`config.mk`:
```
export PLATFORM = asap7
export DESIGN_NAME = kf_cfg_sequencer_flat
export DESIGN_NICKNAME = d
export VERILOG_FILES = /design/src/rtl/kf_cfg_sequencer_pkg.sv /design/src/rtl/kf_cfg_sequencer_if.sv /design/src/rtl/kf_cfg_sequencer_spike_gate.sv /design/src/rtl/kf_cfg_sequencer.sv /design/src/flat_wrapper.sv
export SDC_FILE = /design/constraint.sdc
export NUM_CORES = 1
export LEC_CHECK = 0
export BUFFER_PORTS_ARGS = -buffer_cell BUFx2_ASAP7_75t_R
export CAP_MARGIN = 20
export CORE_MARGIN = 2.5
export CORE_UTILIZATION = 55
export CORNER = TC
export CTS_CLUSTER_DIAMETER = 50
export DETAILED_ROUTE_END_ITERATION = 10
export GPL_TIMING_DRIVEN = 0
export PLACE_DENSITY = 0.93
export RECOVER_POWER = 25
export SETUP_SLACK_MARGIN = 50.0
export SYNTH_ARGS = -nofsm -noshare
export SYNTH_HDL_FRONTEND = slang
export SYNTH_HIERARCHICAL = 1
export SYNTH_MINIMUM_KEEP_SIZE = 0
export SYNTH_SLANG_ARGS = --single-unit
```
`constraint.sdc`:
```
# times in ps, capacitances in fF
create_clock -name clk -period 903 [get_ports clk]
set_clock_uncertainty 10 [all_clocks]
set_input_delay 45.15 -clock clk [delete_from_list [all_inputs] [get_ports clk]]
set_output_delay 45.15 -clock clk [all_outputs]
set_load 5 [all_outputs]
```
`src/rtl/kf_cfg_sequencer_pkg.sv`:
```
// ============================================================================
// kf_cfg_sequencer_pkg : shared types and constants for the config sequencer
// Rev 1.0
// ============================================================================
`default_nettype none

package kf_cfg_sequencer_pkg;

    localparam int KF_NEURON_ID_BITS   = 10;
    localparam int KF_SYNAPSE_ID_BITS  = 12;
    localparam int KF_CFG_QUIET_CYCLES = 2;

    typedef struct packed {
        logic [1:0]                    sel;
        logic [KF_SYNAPSE_ID_BITS-1:0] addr;
        logic [31:0]                   wdata;
        logic                          last;
    } kf_cfg_cmd_t;

    typedef enum logic [2:0] {
        CFGSEQ_IDLE   = 3'd0,
        CFGSEQ_DRAIN  = 3'd1,
        CFGSEQ_WRITE  = 3'd2,
        CFGSEQ_SETTLE = 3'd3,
        CFGSEQ_FLUSH  = 3'd4
    } kf_cfgseq_state_t;

    function automatic logic [15:0] sat_inc16(input logic [15:0] v);
        return (v == 16'hFFFF) ? v : v + 16'd1;
    endfunction

endpackage

`default_nettype wire

```
`src/rtl/kf_cfg_sequencer_if.sv`:
```
// ============================================================================
// kf_spike_if / kf_cfg_cmd_if : spike stream and config command handshakes
// Rev 1.0
// ============================================================================
`default_nettype none

interface kf_spike_if;
    import kf_cfg_sequencer_pkg::*;

    logic                         valid;
    logic                         ready;
    logic [KF_NEURON_ID_BITS-1:0] pre_id;
    logic [7:0]                   payload;

    modport master (output valid, output pre_id, output payload, input ready);
    modport slave  (input valid, input pre_id, input payload, output ready);
endinterface

interface kf_cfg_cmd_if;
    import kf_cfg_sequencer_pkg::*;

    logic        valid;
    logic        ready;
    kf_cfg_cmd_t cmd;

    modport master (output valid, output cmd, input ready);
    modport slave  (input valid, input cmd, output ready);
endinterface

`default_nettype wire

```
`src/rtl/kf_cfg_sequencer_spike_gate.sv`:
```
// ============================================================================
// kf_spike_gate : valid/ready gate between router local port and core input
// Rev 1.0
// ============================================================================
`default_nettype none

module kf_spike_gate (
    input  logic       gate_req,
    output logic       safe_to_close,
    kf_spike_if.slave  up,
    kf_spike_if.master dn
);

    // Closing is only glitch-free when no spike is mid-handshake; the
    // controller waits for safe_to_close before raising gate_req.
    assign safe_to_close = !(up.valid && !dn.ready);

    assign dn.valid   = up.valid && !gate_req;
    assign up.ready   = dn.ready && !gate_req;
    assign dn.pre_id  = up.pre_id;
    assign dn.payload = up.payload;

endmodule

`default_nettype wire

```
`src/rtl/kf_cfg_sequencer.sv`:
```
// ============================================================================
// kf_cfg_sequencer : quiesces spike ingress, drains the core, issues config
// Rev 1.0
// ============================================================================
`default_nettype none

module kf_cfg_sequencer
    import kf_cfg_sequencer_pkg::*;
#(
    parameter int DRAIN_TIMEOUT = 1024,
    parameter int SETTLE_CYCLES = 2
) (
    input  logic                          clk,
    input  logic                          rst_n,
    kf_cfg_cmd_if.slave                   cmd,
    kf_spike_if.slave                     up,
    kf_spike_if.master                    dn,
    input  logic                          core_busy,
    output logic                          cfg_we,
    output logic [1:0]                    cfg_sel,
    output logic [KF_SYNAPSE_ID_BITS-1:0] cfg_addr,
    output logic [31:0]                   cfg_wdata,
    output logic                          cfg_active,
    output logic                          cfg_done,
    output logic                          cfg_error,
    output logic [15:0]                   write_count
);

    localparam int DRAIN_W  = (DRAIN_TIMEOUT > 1) ? $clog2(DRAIN_TIMEOUT) : 1;
    localparam int SETTLE_W = (SETTLE_CYCLES > 1) ? $clog2(SETTLE_CYCLES) : 1;
    localparam int QUIET_W  = $clog2(KF_CFG_QUIET_CYCLES);

    localparam logic [DRAIN_W-1:0]  DRAIN_LAST  = DRAIN_W'(DRAIN_TIMEOUT - 1);
    localparam logic [SETTLE_W-1:0] SETTLE_LAST = SETTLE_W'(SETTLE_CYCLES - 1);
    localparam logic [QUIET_W-1:0]  QUIET_LAST  = QUIET_W'(KF_CFG_QUIET_CYCLES - 1);

    kf_cfgseq_state_t    state;
    kf_cfgseq_state_t    state_nxt;
    logic [DRAIN_W-1:0]  drain_cnt;
    logic [SETTLE_W-1:0] settle_cnt;
    logic [QUIET_W-1:0]  quiet_cnt;
    logic                safe_to_close;
    logic                cmd_rdy;
    logic                go_drain;
    logic                drain_expired;
    logic                accept;

    kf_spike_gate u_gate (
        .gate_req      (cfg_active),
        .safe_to_close (safe_to_close),
        .up            (up),
        .dn            (dn)
    );

    assign cmd.ready = cmd_rdy;

    always_ff @(posedge clk or negedge rst_n) begin
        if (!rst_n) begin
            state <= CFGSEQ_IDLE;
        end else begin
            state <= state_nxt;
        end
    end

    always_comb begin
        state_nxt     = state;
        cmd_rdy       = 1'b0;
        go_drain      = 1'b0;
        drain_expired = 1'b0;
        accept        = 1'b0;
        cfg_active    = (state != CFGSEQ_IDLE);
        cfg_done      = 1'b0;
        case (state)
            CFGSEQ_IDLE: begin
                if (cmd.valid && safe_to_close) begin
                    state_nxt = CFGSEQ_DRAIN;
                    go_drain  = 1'b1;
                end
            end
            CFGSEQ_DRAIN: begin
                // A completed quiet window wins over a timeout in the same cycle.
                if (!core_busy && quiet_cnt == QUIET_LAST) begin
                    state_nxt = CFGSEQ_WRITE;
                end else if (drain_cnt == DRAIN_LAST) begin
                    state_nxt     = CFGSEQ_FLUSH;
                    drain_expired = 1'b1;
                end
            end
            CFGSEQ_WRITE: begin
                cmd_rdy = 1'b1;
                if (cmd.valid) begin
                    accept = 1'b1;
                    if (cmd.cmd.last) begin
                        state_nxt = CFGSEQ_SETTLE;
                    end
                end
            end
            CFGSEQ_SETTLE: begin
                if (settle_cnt == SETTLE_LAST) begin
                    cfg_done  = 1'b1;
                    state_nxt = CFGSEQ_IDLE;
                end
            end
            CFGSEQ_FLUSH: begin
                cmd_rdy = 1'b1;
                if (cmd.valid && cmd.cmd.last) begin
                    state_nxt = CFGSEQ_IDLE;
                end
            end
            default: begin
                state_nxt = CFGSEQ_IDLE;
            end
        endcase
    end

    always_ff @(posedge clk or negedge rst_n) begin
        if (!rst_n) begin
            cfg_we      <= 1'b0;
            cfg_sel     <= '0;
            cfg_addr    <= '0;
            cfg_wdata   <= '0;
            cfg_error   <= 1'b0;
            write_count <= '0;
            drain_cnt   <= '0;
            settle_cnt  <= '0;
            quiet_cnt   <= '0;
        end else begin
            cfg_we <= accept;
            if (accept) begin
                cfg_sel     <= cmd.cmd.sel;
                cfg_addr    <= cmd.cmd.addr;
                cfg_wdata   <= cmd.cmd.wdata;
                write_count <= sat_inc16(write_count);
            end else if (go_drain) begin
                write_count <= '0;
            end

            if (go_drain) begin
                cfg_error <= 1'b0;
            end else if (drain_expired) begin
                cfg_error <= 1'b1;
            end

            drain_cnt  <= (state == CFGSEQ_DRAIN)  ? drain_cnt + DRAIN_W'(1)   : '0;
            settle_cnt <= (state == CFGSEQ_SETTLE) ? settle_cnt + SETTLE_W'(1) : '0;
            quiet_cnt  <= (state == CFGSEQ_DRAIN && !core_busy) ? quiet_cnt + QUIET_W'(1) : '0;
        end
    end

endmodule

`default_nettype wire

```
`src/flat_wrapper.sv`:
```
// flat-port wrapper written by rule: the top's interface ports become plain ports
module kf_cfg_sequencer_flat import kf_cfg_sequencer_pkg::*;
#(
    parameter int DRAIN_TIMEOUT = 1024,
    parameter int SETTLE_CYCLES = 2
)
  (clk, rst_n, core_busy, cfg_we, cfg_sel, cfg_addr, cfg_wdata, cfg_active, cfg_done, cfg_error, write_count, cmd_valid, cmd_cmd, cmd_ready, up_valid, up_pre_id, up_payload, up_ready, dn_valid, dn_pre_id, dn_payload, dn_ready);
  kf_cfg_cmd_if cmd_i ();
  kf_spike_if up_i ();
  kf_spike_if dn_i ();
  input  logic clk;
  input  logic rst_n;
  input  logic core_busy;
  output logic cfg_we;
  output logic [1:0] cfg_sel;
  output logic [KF_SYNAPSE_ID_BITS-1:0] cfg_addr;
  output logic [31:0] cfg_wdata;
  output logic cfg_active;
  output logic cfg_done;
  output logic cfg_error;
  output logic [15:0] write_count;
  input wire logic [$bits(cmd_i.valid)-1:0] cmd_valid;
  input wire logic [$bits(cmd_i.cmd)-1:0] cmd_cmd;
  output wire logic [$bits(cmd_i.ready)-1:0] cmd_ready;
  input wire logic [$bits(up_i.valid)-1:0] up_valid;
  input wire logic [$bits(up_i.pre_id)-1:0] up_pre_id;
  input wire logic [$bits(up_i.payload)-1:0] up_payload;
  output wire logic [$bits(up_i.ready)-1:0] up_ready;
  output wire logic [$bits(dn_i.valid)-1:0] dn_valid;
  output wire logic [$bits(dn_i.pre_id)-1:0] dn_pre_id;
  output wire logic [$bits(dn_i.payload)-1:0] dn_payload;
  input wire logic [$bits(dn_i.ready)-1:0] dn_ready;
  assign cmd_i.valid = cmd_valid;
  assign cmd_i.cmd = cmd_cmd;
  assign cmd_ready = cmd_i.ready;
  assign up_i.valid = up_valid;
  assign up_i.pre_id = up_pre_id;
  assign up_i.payload = up_payload;
  assign up_ready = up_i.ready;
  assign dn_valid = dn_i.valid;
  assign dn_pre_id = dn_i.pre_id;
  assign dn_payload = dn_i.payload;
  assign dn_i.ready = dn_ready;
  kf_cfg_sequencer #(.DRAIN_TIMEOUT(DRAIN_TIMEOUT), .SETTLE_CYCLES(SETTLE_CYCLES)) u_core (.clk(clk), .rst_n(rst_n), .cmd(cmd_i), .up(up_i), .dn(dn_i), .core_busy(core_busy), .cfg_we(cfg_we), .cfg_sel(cfg_sel), .cfg_addr(cfg_addr), .cfg_wdata(cfg_wdata), .cfg_active(cfg_active), .cfg_done(cfg_done), .cfg_error(cfg_error), .write_count(write_count));
endmodule
```
==> summary.md, run 1 <==
| Metric | Value |
|---|---|
| Status | `complete, no violations` |
| Std cell rows | `36` |
| CP peak stage delay | `68 ps` |
| # clock sinks | `79` |
| First-pass detailed-route iteration total | `4` |
| Syn. warnings | `34` |
| Mapped Cells | `404` |
| Core ar. | `98.15 sq um` |
| Setup_tns | `0 ps` |
| # IOs | `158` |
| Worst path cell trace | `BUFx6f > OR5x1 > OR5x1 > BUFx3 > AOI211x1 > BUFx3 > OAI21x1 > AOI21x1` |
| Hold Fails Final Rpt | `0` |
| Starting Density | `57.63%` |
| Critical path launch point type | `register` |
| Global-route wire length before repair | `2430 um` |
| DP Cell Count | `695` |
| Most frequent cells in the layout | `BUFx2, DFFASRHQNx1, TIEHIx1` |
| Critical-path top delay cell | `DFFASRHQNx1` |
| Final-report max-slew violation count | `0` |
| R2R Path Start | `u_core/write_count[0]` |
| H-Tree Depth | `3` |
| ANT cells | `0` |
| Fraction of layout cells with a size suffix above 1 | `42.17%` |
| Worst hold stages | `4` |
| DP Wirelength | `1226 um` |
| P&R area growth vs syn | `36.91%` |
| Num CTS Buffers | `9` |
| CTS Root Buffer Type | `BUFx2` |
| Post-synth top flop | `DFFASRHQNx1` |
| Asr flop ratio synth | `100.0%` |
| Hold Startpoint | `core_busy` |
| Worst-case reg-to-reg path depth | `8` |
| CP Capture Type | `register` |
| Crit Path Category | `register to register` |
| Number of global-route vias before repair | `4548` |
| Die Width | `15.14 um` |
| Worst Hold End | `u_core/quiet_cnt` |
| Reg2reg end | `u_core/write_count[11]` |
| Tmin final | `358.8 ps` |
| WP buf/inv | `3` |
| IR drop worst, VDD | `3.464 mV` |
| Final WL | `1618 um` |
| DRT antenna net count | `0` |
| FF-to-FF setup slack | `544 ps` |
| Synth Cell Area | `56.57 sq um` |
| Final Cycle Share | `39.73%` |
| Critical Path Stages | `8` |
| RSZ-0062 raised after global routing | `no` |
| Final cell count without fillers | `762` |
| Clock Path Buffers | `2` |
| Final Hold Slack | `4.740 ps` |
| Max Cap Viol | `0` |
| Total die area | `229.3 sq um` |
| Global Route Usage Sum | `8.300%` |
| Total leakage power | `54.86 nW` |
| Worst-Margin Slew | `136.3 ps` |
| Power density cells | `6403 mW/mm^2` |
| Fmax | `2787 MHz` |
| Seq/Total Area, Yosys | `52.94%` |
| CP required | `940 ps` |
| Post-synthesis cell type count | `29` |
| Routed WL per cell | `2.123 um` |
| Placer Congestion | `0.5241` |
| CP max FO | `10` |
| Clock network latency to the later pin of the worst-skew pair | `66 ps` |
| Slew margin rel. | `57.41%` |
| Post-cts sizing count | `0` |
| Min-delay worst type | `primary input to register` |
| Initial DRC Count | `94` |
| Delay-heaviest family, CP | `simple AND/OR/NAND/NOR gates` |
| Mean post-synth cell area | `0.1400 sq um` |
| Critical Path AT | `396 ps` |
| Grt ovf | `0` |
| DIE HEIGHT | `15.14 um` |
| Register bit count reported by yosys | `79` |
| Worst-path clk slew | `42 ps` |
| Commonest non-fill, non-tap cell in the layout | `BUFx2` |
| Nets | `756` |
| Vias per inst | `6.417` |
| I/O Buffers | `139` |
| Final setup fails | `0` |
| Largest net degree at the start of global routing | `32` |
| TritonCTS clock tree | `built` |
| Via count | `4890` |
| DRC | `0` |
-- per-layer routing --
layer  up-vias  GRT usage [%]  routed length [um]
M1        1785              -                   -
M5           0          4.111                 125
M6           0              0                   0
M3         429          16.14                 767
M7           -              0                   0
M4          99          4.211                 223
M2        2577          16.36                 502
-- where the power goes --
group | total [mW] | switching [mW] | internal, mW | leakage (nW)
Clock | 0.0558 | 0.0385 | 0.0172 | 1.49
Combinational | 0.278 | 0.173 | 0.104 | 40.8
Sequential | 0.163 | 0.0184 | 0.144 | 12.6
-- worst max path at each step --
| stage | startpoint | to | slack, ps |
|---|---|---|---|
| CTS | u_core/write_count[0] | u_core/write_count[11] | 547 |
| global placement | u_core/write_count[0] | u_core/write_count[11] | 557 |
| floorplan | u_core/write_count[0] | u_core/write_count[11] | 573 |
| finish | u_core/write_count[0] | u_core/write_count[11] | 544 |
| global route | u_core/write_count[0] | u_core/write_count[11] | 535 |
| detailed placement | u_core/write_count[0] | u_core/write_count[11] | 551 |
-- stage by stage --
step                power, mW  area (sq um)  util [%]  setup slack [ps]
finish                 0.4959         77.45     78.91             544.2
global route           0.5133         77.45     78.91             534.7
CTS                    0.4962         77.87     79.34             546.7
detailed placement     0.4393         72.86     74.23             551.0
global placement       0.4338         72.21     73.57             556.7
floorplan              0.3652         59.98         -             573.2
-- cells by family (layout without fill, tap and decap cells) --
logic type / after synthesis / count (layout) / share of synthesized area [%]
compound gates: 93 / 93 / 16.55
xor+xnor: 4 / 4 / 1.134
simple gates: 108 / 108 / 17.60
buf+inv: 119 / 327 / 11.70
flops: 79 / 79 / 52.94
other cells: 1 / 79 / 0.07732
-- registers in the layout, indices dropped and copies added (netlist names) --
register	cells
u_core/state	3
u_core/cfg_addr	12
u_core/cfg_we	1
u_core/write_count	16
u_core/settle_cnt	1
u_core/drain_cnt	10
u_core/quiet_cnt	1
u_core/cfg_error	1
u_core/cfg_sel	2
u_core/cfg_wdata	32
-- layout make-up --
| cell class | count | area [sq um] |
|---|---|---|
| flip-flops and latches | 79 | 29.95 |
| repair buffers | 192 | 14.00 |
| tie cells | 79 | 3.455 |
| clock buffers | 10 | 0.8311 |
| multi-input cells | 205 | 19.96 |
| fillers | 438 | 20.70 |
| inverters | 78 | 3.455 |
| well taps | 72 | 2.100 |
| plain buffers | 41 | 3.164 |
| clock inverters | 6 | 0.5395 |
-- worst min-delay path, delay by kind of cell --
| kind | cells | cell delay (ps) |
|---|---|---|
| and+or+nand+nor | 1 | 15 |
| buffers and inverters | 3 | 43 |
-- cell usage after synthesis, drive strengths merged (3+ instances only) --
| cell type | number | share of area (%) |
|---|---|---|
| OA21 | 8 | 1.4 |
| AND3 | 57 | 8.8 |
| AO21 | 51 | 7.9 |
| OR4 | 7 | 1.3 |
| NOR2 | 4 | 0.62 |
| XOR2 | 3 | 0.85 |
| AND2 | 9 | 1.6 |
| NAND2 | 7 | 1.2 |
| OR5 | 4 | 0.82 |
| OR2 | 6 | 0.93 |
| OR3 | 10 | 1.5 |
| DFFASRHQN | 79 | 53 |
| OA211 | 11 | 2.3 |
| BUF | 41 | 5.6 |
| INV | 78 | 6.1 |
| OAI21 | 17 | 3.5 |
| AOI21 | 3 | 0.62 |
| AND4 | 3 | 0.54 |
-- timing repair --
action	in CTS	in global routing
hold buffers	50	1
setup buffers	0	0
endpoints found under the hold margin	69	1
(Power assumes the default switching activity.)
==> run 2: changes to the inputs <==
CORE_UTILIZATION = 51   (was 55)
PLACE_DENSITY = 0.88   (was 0.93)
clock period = 370 ps   (was 903 ps; I/O delays follow)
==> summary.md, run 2 (same netlist as run 1, synthesis figures left out) <==
| Metric | Value |
|---|---|
| Global-route wire length before repair | `2804 um (+15%)` |
| # clock sinks | `79 (unchanged)` |
| DP Wirelength | `1202 um (-2.0%)` |
| Grt ovf | `0 (unchanged)` |
| Total leakage power | `64.86 nW (+18%)` |
| Top Registers | `u_core/cfg_wdata x32, u_core/write_count x16, u_core/cfg_addr x12` |
| Critical Path AT | `368 ps (-28 ps)` |
| Sequential share of power | `31.3% (-1.5 points)` |
| Status | `complete, no violations` |
| Vias per inst | `6.454 (+0.57%)` |
| Fraction of layout cells with a size suffix above 1 | `49.75% (+7.6 points)` |
| CP Capture Type | `register` |
| Critical path launch point type | `register` |
| ANT cells | `0 (unchanged)` |
| Comb pwr share | `57.8% (+1.8 points)` |
| TritonCTS clock tree | `built` |
| Clock Path Buffers | `2 (unchanged)` |
| Final instance area | `85.23 sq um (+10%)` |
| Switch share | `46.56% (+0.17 points)` |
| Fmax | `3034 MHz (+8.9%)` |
| Clock network latency to the later pin of the worst-skew pair | `67 ps (about the same)` |
| Via count | `5602 (+15%)` |
| P&R area growth vs syn | `50.67%` |
| Hold Fails Final Rpt | `0 (unchanged)` |
| Slew margin rel. | `53.64% (-3.8 points)` |
| RSZ-0062 raised after global routing | `yes` |
| NetSw | `0.5924 mW (+160%)` |
| Top reg by flops | `u_core/cfg_wdata` |
| Most frequent cells in the layout | `BUFx2, DFFASRHQNx1, TIEHIx1` |
| # IOs | `158 (unchanged)` |
| Tmin final | `329.6 ps (-29.22 ps)` |
| Worst-case reg-to-reg path depth | `7 (-1)` |
| Number of global-route vias before repair | `5171 (+14%)` |
| Setup_tns | `0 ps (unchanged)` |
| Min-delay worst type | `primary input to register` |
| Worst-Margin Slew | `148.4 ps (+12.07 ps)` |
| Die Width | `15.53 um (+2.6%)` |
| CTS Root Buffer Type | `BUFx2` |
| Final Cycle Share | `89.07% (+49 points)` |
| Total die area | `241.2 sq um (+5.2%)` |
| DRT antenna net count | `0 (unchanged)` |
| FF/Latch Area | `29.95 sq um (unchanged)` |
| Routed WL per cell | `2.233 um (+5.2%)` |
| DIE HEIGHT | `15.53 um (+2.6%)` |
| Starting Density | `52.63% (-5.0 points)` |
| Internal power | `0.6798 mW (+160%)` |
| Num CTS Buffers | `9 (unchanged)` |
| Crit Path Category | `register to register` |
| Initial DRC Count | `136 (+45%)` |
| Multi-input gate area | `19.96 sq um (unchanged)` |
| First-pass detailed-route iteration total | `4 (unchanged)` |
| Final WL | `1938 um (+20%)` |
| Largest net degree at the start of global routing | `32 (unchanged)` |
| Worst-path clk slew | `42 ps (about the same)` |
| Max reg flops | `32 (unchanged)` |
| Placed instance area | `72.97 sq um (+0.16%)` |
| DRC | `0 (unchanged)` |
| I/O Buffers | `139 (unchanged)` |
| CP max FO | `6 (-4)` |
| Nets | `858 (+13%)` |
| Fill count | `437 (-0.23%)` |
| Worst hold stages | `5 (+1)` |
| H-Tree Depth | `3 (unchanged)` |
| Final setup fails | `0 (unchanged)` |
| Max Cap Viol | `0 (unchanged)` |
| Final-report max-slew violation count | `0 (unchanged)` |
| Total Power Consumption | `1.272 mW (+160%)` |
| FF-to-FF setup slack | `40 ps (-504 ps)` |
| Power density cells | `14930 mW/mm^2 (+130%)` |
| Placer Congestion | `0.5279 (+0.73%)` |
| Global Route Usage Sum | `9.003% (+0.70 points)` |
| Commonest non-fill, non-tap cell in the layout | `BUFx2` |
| Clk network pwr share | `10.9% (-0.3 points)` |
| Std cell rows | `38 (+5.6%)` |
| IR drop worst, VDD | `8.434 mV (+140%)` |
| Core ar. | `107.5 sq um (+9.5%)` |
| CP required | `408 ps (-532 ps)` |
==> run 2: metal layers <==
metal	GRT usage, %	routed length (um)	vias to the layer above
M1	-	-	1989
M2	17.98	581	2913
M3	18.50	954	604
M4	3.707	288	92
M5	3.739	114	2
M6	0	0	2
M7	0	0	-
==> run 2: layout make-up <==
type | instances | share of cell area, %
Timing Repair Buffer | 294 | 25.38
Sequential cell | 79 | 35.14
Tie cell | 79 | 4.054
Inverter | 78 | 4.071
Clock buffer | 10 | 1.009
Buffer | 41 | 3.712
Multi-Input combinational cell | 205 | 23.42
Clock inverter | 6 | 0.6158
Tap cell | 76 | 2.600
==> run 2: worst paths after layout <==
kind / from / to
min in group asynchronous: rst_n / u_core/cfg_wdata[30]
worst max-delay path: u_core/write_count[10] / u_core/write_count[11]
max in group asynchronous: rst_n / u_core/write_count[4]
worst max register to register: u_core/write_count[10] / u_core/write_count[11]
worst min-delay path: cmd_cmd[3] / u_core/cfg_wdata[2]
worst min register to register: u_core/write_count[15] / u_core/write_count[15]
==> run 2: repair_timing <==
| action | CTS | global route |
|---|---|---|
| hold buffers | 128 | 11 |
| setup endpoints to repair | 15 | 20 |
| gates cloned | 1 | 1 |
| gates resized for setup | 1 | 2 |
| setup buffers | 6 | 6 |
| endpoints found under the hold margin | 131 | 13 |
| pin swaps | 6 | 8 |
==> run 2: critical path, stage by stage, from the launching register on <==
cell and delay (ps):
DFFASRHQNx1 86, OR5x1 52, OR5x1 48, BUFx3 24, AOI211x1 29, BUFx3 31, OAI21x1 12, AOI21x1 16
==> run 2: stage by stage <==
stage               setup slack [ps]  utilization [%]  hold slack, ps  instances
global placement               27.55            67.30           35.92        697
global route                   33.63            79.30         0.06277        868
finish                         40.43            79.30           2.376        868
CTS                            34.81            78.43         0.04422        850
detailed placement             22.28            67.89           24.33        699
floorplan                      46.77                -          -12.66        482
==> run 2: power by group through the flow <==
stage	clock (mW)	sequential [mW]	combinational [mW]
4_1_cts	0.137	0.393	0.708
6_report	0.139	0.398	0.736
3_3_place_gp	0	0.402	0.657
5_1_grt	0.146	0.401	0.763
2_1_floorplan	0	0.399	0.493
3_5_place_dp	0	0.405	0.666
==> run 3: changes to the inputs <==
CORE_ASPECT_RATIO = 0.6   (was default)
==> summary.md, run 3 (same netlist as run 1, synthesis figures left out) <==
| Metric | Value |
|---|---|
| Num CTS Buffers | `9 (unchanged)` |
| Clock Path Buffers | `2 (unchanged)` |
| WP buf/inv | `3 (+1)` |
| RSZ-0062 raised after global routing | `yes` |
| H-Tree Depth | `3 (unchanged)` |
| Final Cycle Share | `90.52% (+1.5 points)` |
| DRT antenna net count | `0 (unchanged)` |
| Critical path launch point type | `register` |
| # clock sinks | `79 (unchanged)` |
| IR drop worst, VDD | `4.073 mV (-52%)` |
| Worst path most repeated cell | `OR5x1` |
| Total die area | `244.7 sq um (+1.4%)` |
| # IOs | `158 (unchanged)` |
| Global Route Usage Sum | `8.646% (-0.36 points)` |
| P&R area growth vs syn | `45.08%` |
| Hold Fails Final Rpt | `0 (unchanged)` |
| Initial DRC Count | `128 (-5.9%)` |
| Final-report max-slew violation count | `0 (unchanged)` |
| Fmax | `2986 MHz (-1.6%)` |
| ANT cells | `0 (unchanged)` |
| Worst path cell trace | `BUFx6f > OR5x1 > OR5x1 > BUFx3 > AOI211x1 > BUFx2 > OA211x2` |
| DIE HEIGHT | `13.16 um (-15%)` |
| Placed instance area | `72.45 sq um (-0.72%)` |
| Most frequent cells in the layout | `BUFx2, DFFASRHQNx1, TIEHIx1` |
| Tmin final | `334.9 ps (+5.371 ps)` |
| Clock network latency to the later pin of the worst-skew pair | `63 ps (-4 ps)` |
| Crit Path Category | `register to register` |
| Final WL | `1812 um (-6.5%)` |
| Switch share | `44.22% (-2.3 points)` |
| CP required | `409 ps (about the same)` |
| Min-delay worst type | `primary input to register` |
| Routed WL per cell | `2.245 um (+0.57%)` |
| Largest net degree at the start of global routing | `33 (+3.1%)` |
| Delay-heaviest family, CP | `simple AND/OR/NAND/NOR gates` |
| Worst-path clk slew | `23 ps (-19 ps)` |
| Global-route wire length before repair | `2681 um (-4.4%)` |
| Fill count | `437 (unchanged)` |
| Final instance area | `82.07 sq um (-3.7%)` |
| Setup_tns | `0 ps (unchanged)` |
| Max reg flops | `32 (unchanged)` |
| TritonCTS clock tree | `built` |
| NetSw | `0.5672 mW (-4.2%)` |
| CP max FO | `5 (-1)` |
| Max Cap Viol | `0 (unchanged)` |
| Slew margin rel. | `53.39% (-0.25 points)` |
| Via count | `5253 (-6.2%)` |
| Die Width | `18.60 um (+20%)` |
| I/O Buffers | `139 (unchanged)` |
| DRC | `0 (unchanged)` |
| Nets | `815 (-5.0%)` |
| Top Registers | `u_core/cfg_wdata x32, u_core/write_count x16, u_core/cfg_addr x12` |
| CP Capture Type | `register` |
| Final setup fails | `0 (unchanged)` |
| Critical Path AT | `374 ps (+6 ps)` |
| Fraction of layout cells with a size suffix above 1 | `46.86% (-2.9 points)` |
| Std cell rows | `29 (-24%)` |
| Power density cells | `15630 mW/mm^2 (+4.7%)` |
| Total leakage power | `61.00 nW (-5.9%)` |
| Core ar. | `106.1 sq um (-1.3%)` |
| First-pass detailed-route iteration total | `3 (-1)` |
| Sequential share of power | `31.0% (-0.3 points)` |
| Comb pwr share | `55.3% (-2.5 points)` |
| Critical-path top delay cell | `DFFASRHQNx1` |
| Internal power | `0.7154 mW (+5.2%)` |
| Starting Density | `53.30% (+0.67 points)` |
| CTS Root Buffer Type | `BUFx4` |
| Status | `complete, no violations` |
| Vias per inst | `6.509 (+0.86%)` |
| Number of global-route vias before repair | `4834 (-6.5%)` |
| CP peak stage delay | `62 ps (-24 ps)` |
| DP Wirelength | `1295 um (+7.8%)` |
| Top reg by flops | `u_core/cfg_wdata` |
| Grt ovf | `0 (unchanged)` |
| Placer Congestion | `0.5552 (+5.2%)` |
| Commonest non-fill, non-tap cell in the layout | `BUFx2` |
| Clk network pwr share | `13.7% (+2.8 points)` |
| Worst-Margin Slew | `149.2 ps (+0.8138 ps)` |
## run 3: routing by layer
metal / GRT usage [%] / vias to the layer above / routed length, um
M7: 0 / - / 0
M2: 17.63 / 2696 / 558
M5: 3.173 / 0 / 110
M6: 0 / 0 / 0
M3: 16.96 / 553 / 848
M4: 4.545 / 101 / 295
M1: - / 1903 / -
## run 3: final timing paths
path                                  startpoint  slack (ps)  depth (start not counted)               endpoint
min                                    core_busy           4                          5       u_core/quiet_cnt
max reg2reg                u_core/write_count[0]          35                          7  u_core/write_count[6]
max                        u_core/write_count[0]          35                          7  u_core/write_count[6]
min reg2reg                     u_core/cfg_error          49                          1       u_core/cfg_error
min in group asynchronous                  rst_n          16                          5    u_core/cfg_wdata[8]
max in group asynchronous                  rst_n         186                          6        u_core/state[1]
## run 3: through the flow
| stage | utilization, % | hold slack [ps] | power [mW] | worst slack (ps) | std cells |
|---|---|---|---|---|---|
| detailed placement | 68.26 | 23.68 | 1.077 | 16.44 | 681 |
| finish | 77.33 | 4.317 | 1.283 | 35.06 | 807 |
| floorplan | - | -12.66 | 0.8913 | 46.77 | 482 |
| global route | 77.33 | 2.462 | 1.323 | 27.06 | 807 |
| global placement | 67.66 | 36.76 | 1.062 | 25.99 | 679 |
| CTS | 77.44 | 1.157 | 1.275 | 36.15 | 803 |
## run 3: timing repair
item,in CTS,in global routing
hold buffers,99,1
hold endpoints to repair,77,1
gates cloned,2,0
setup buffers,5,3
resized for setup,1,2
pin swaps,6,3
setup endpoints to repair,15,16
## run 3: power groups by stage
stage	Combinational (mW)	Sequential [mW]	Clock (mW)
finish	0.709	0.398	0.176
global route	0.736	0.402	0.185
CTS	0.702	0.396	0.177
detailed placement	0.672	0.405	0
global placement	0.659	0.403	0
floorplan	0.493	0.399	0
## run 3: area by class of cell
class / count / area, sq um / area share, %
repair buffers: 251 / 18.46 / 22.49
well taps: 58 / 1.691 / 2.061
clock inverters: 1 / 0.07290 / 0.08883
tie cells: 79 / 3.455 / 4.210
plain buffers: 41 / 3.164 / 3.855
inverters: 78 / 3.455 / 4.210
flip-flops and latches: 79 / 29.95 / 36.49
multi-input cells: 205 / 19.97 / 24.34
clock buffers: 15 / 1.852 / 2.256
## run 3: worst register-to-register path: stages (launching register included)
cell	delay (ps)
DFFASRHQNx1	62
BUFx6f	22
OR5x1	56
OR5x1	50
BUFx3	23
AOI211x1	31
BUFx2	37
OA211x2	30
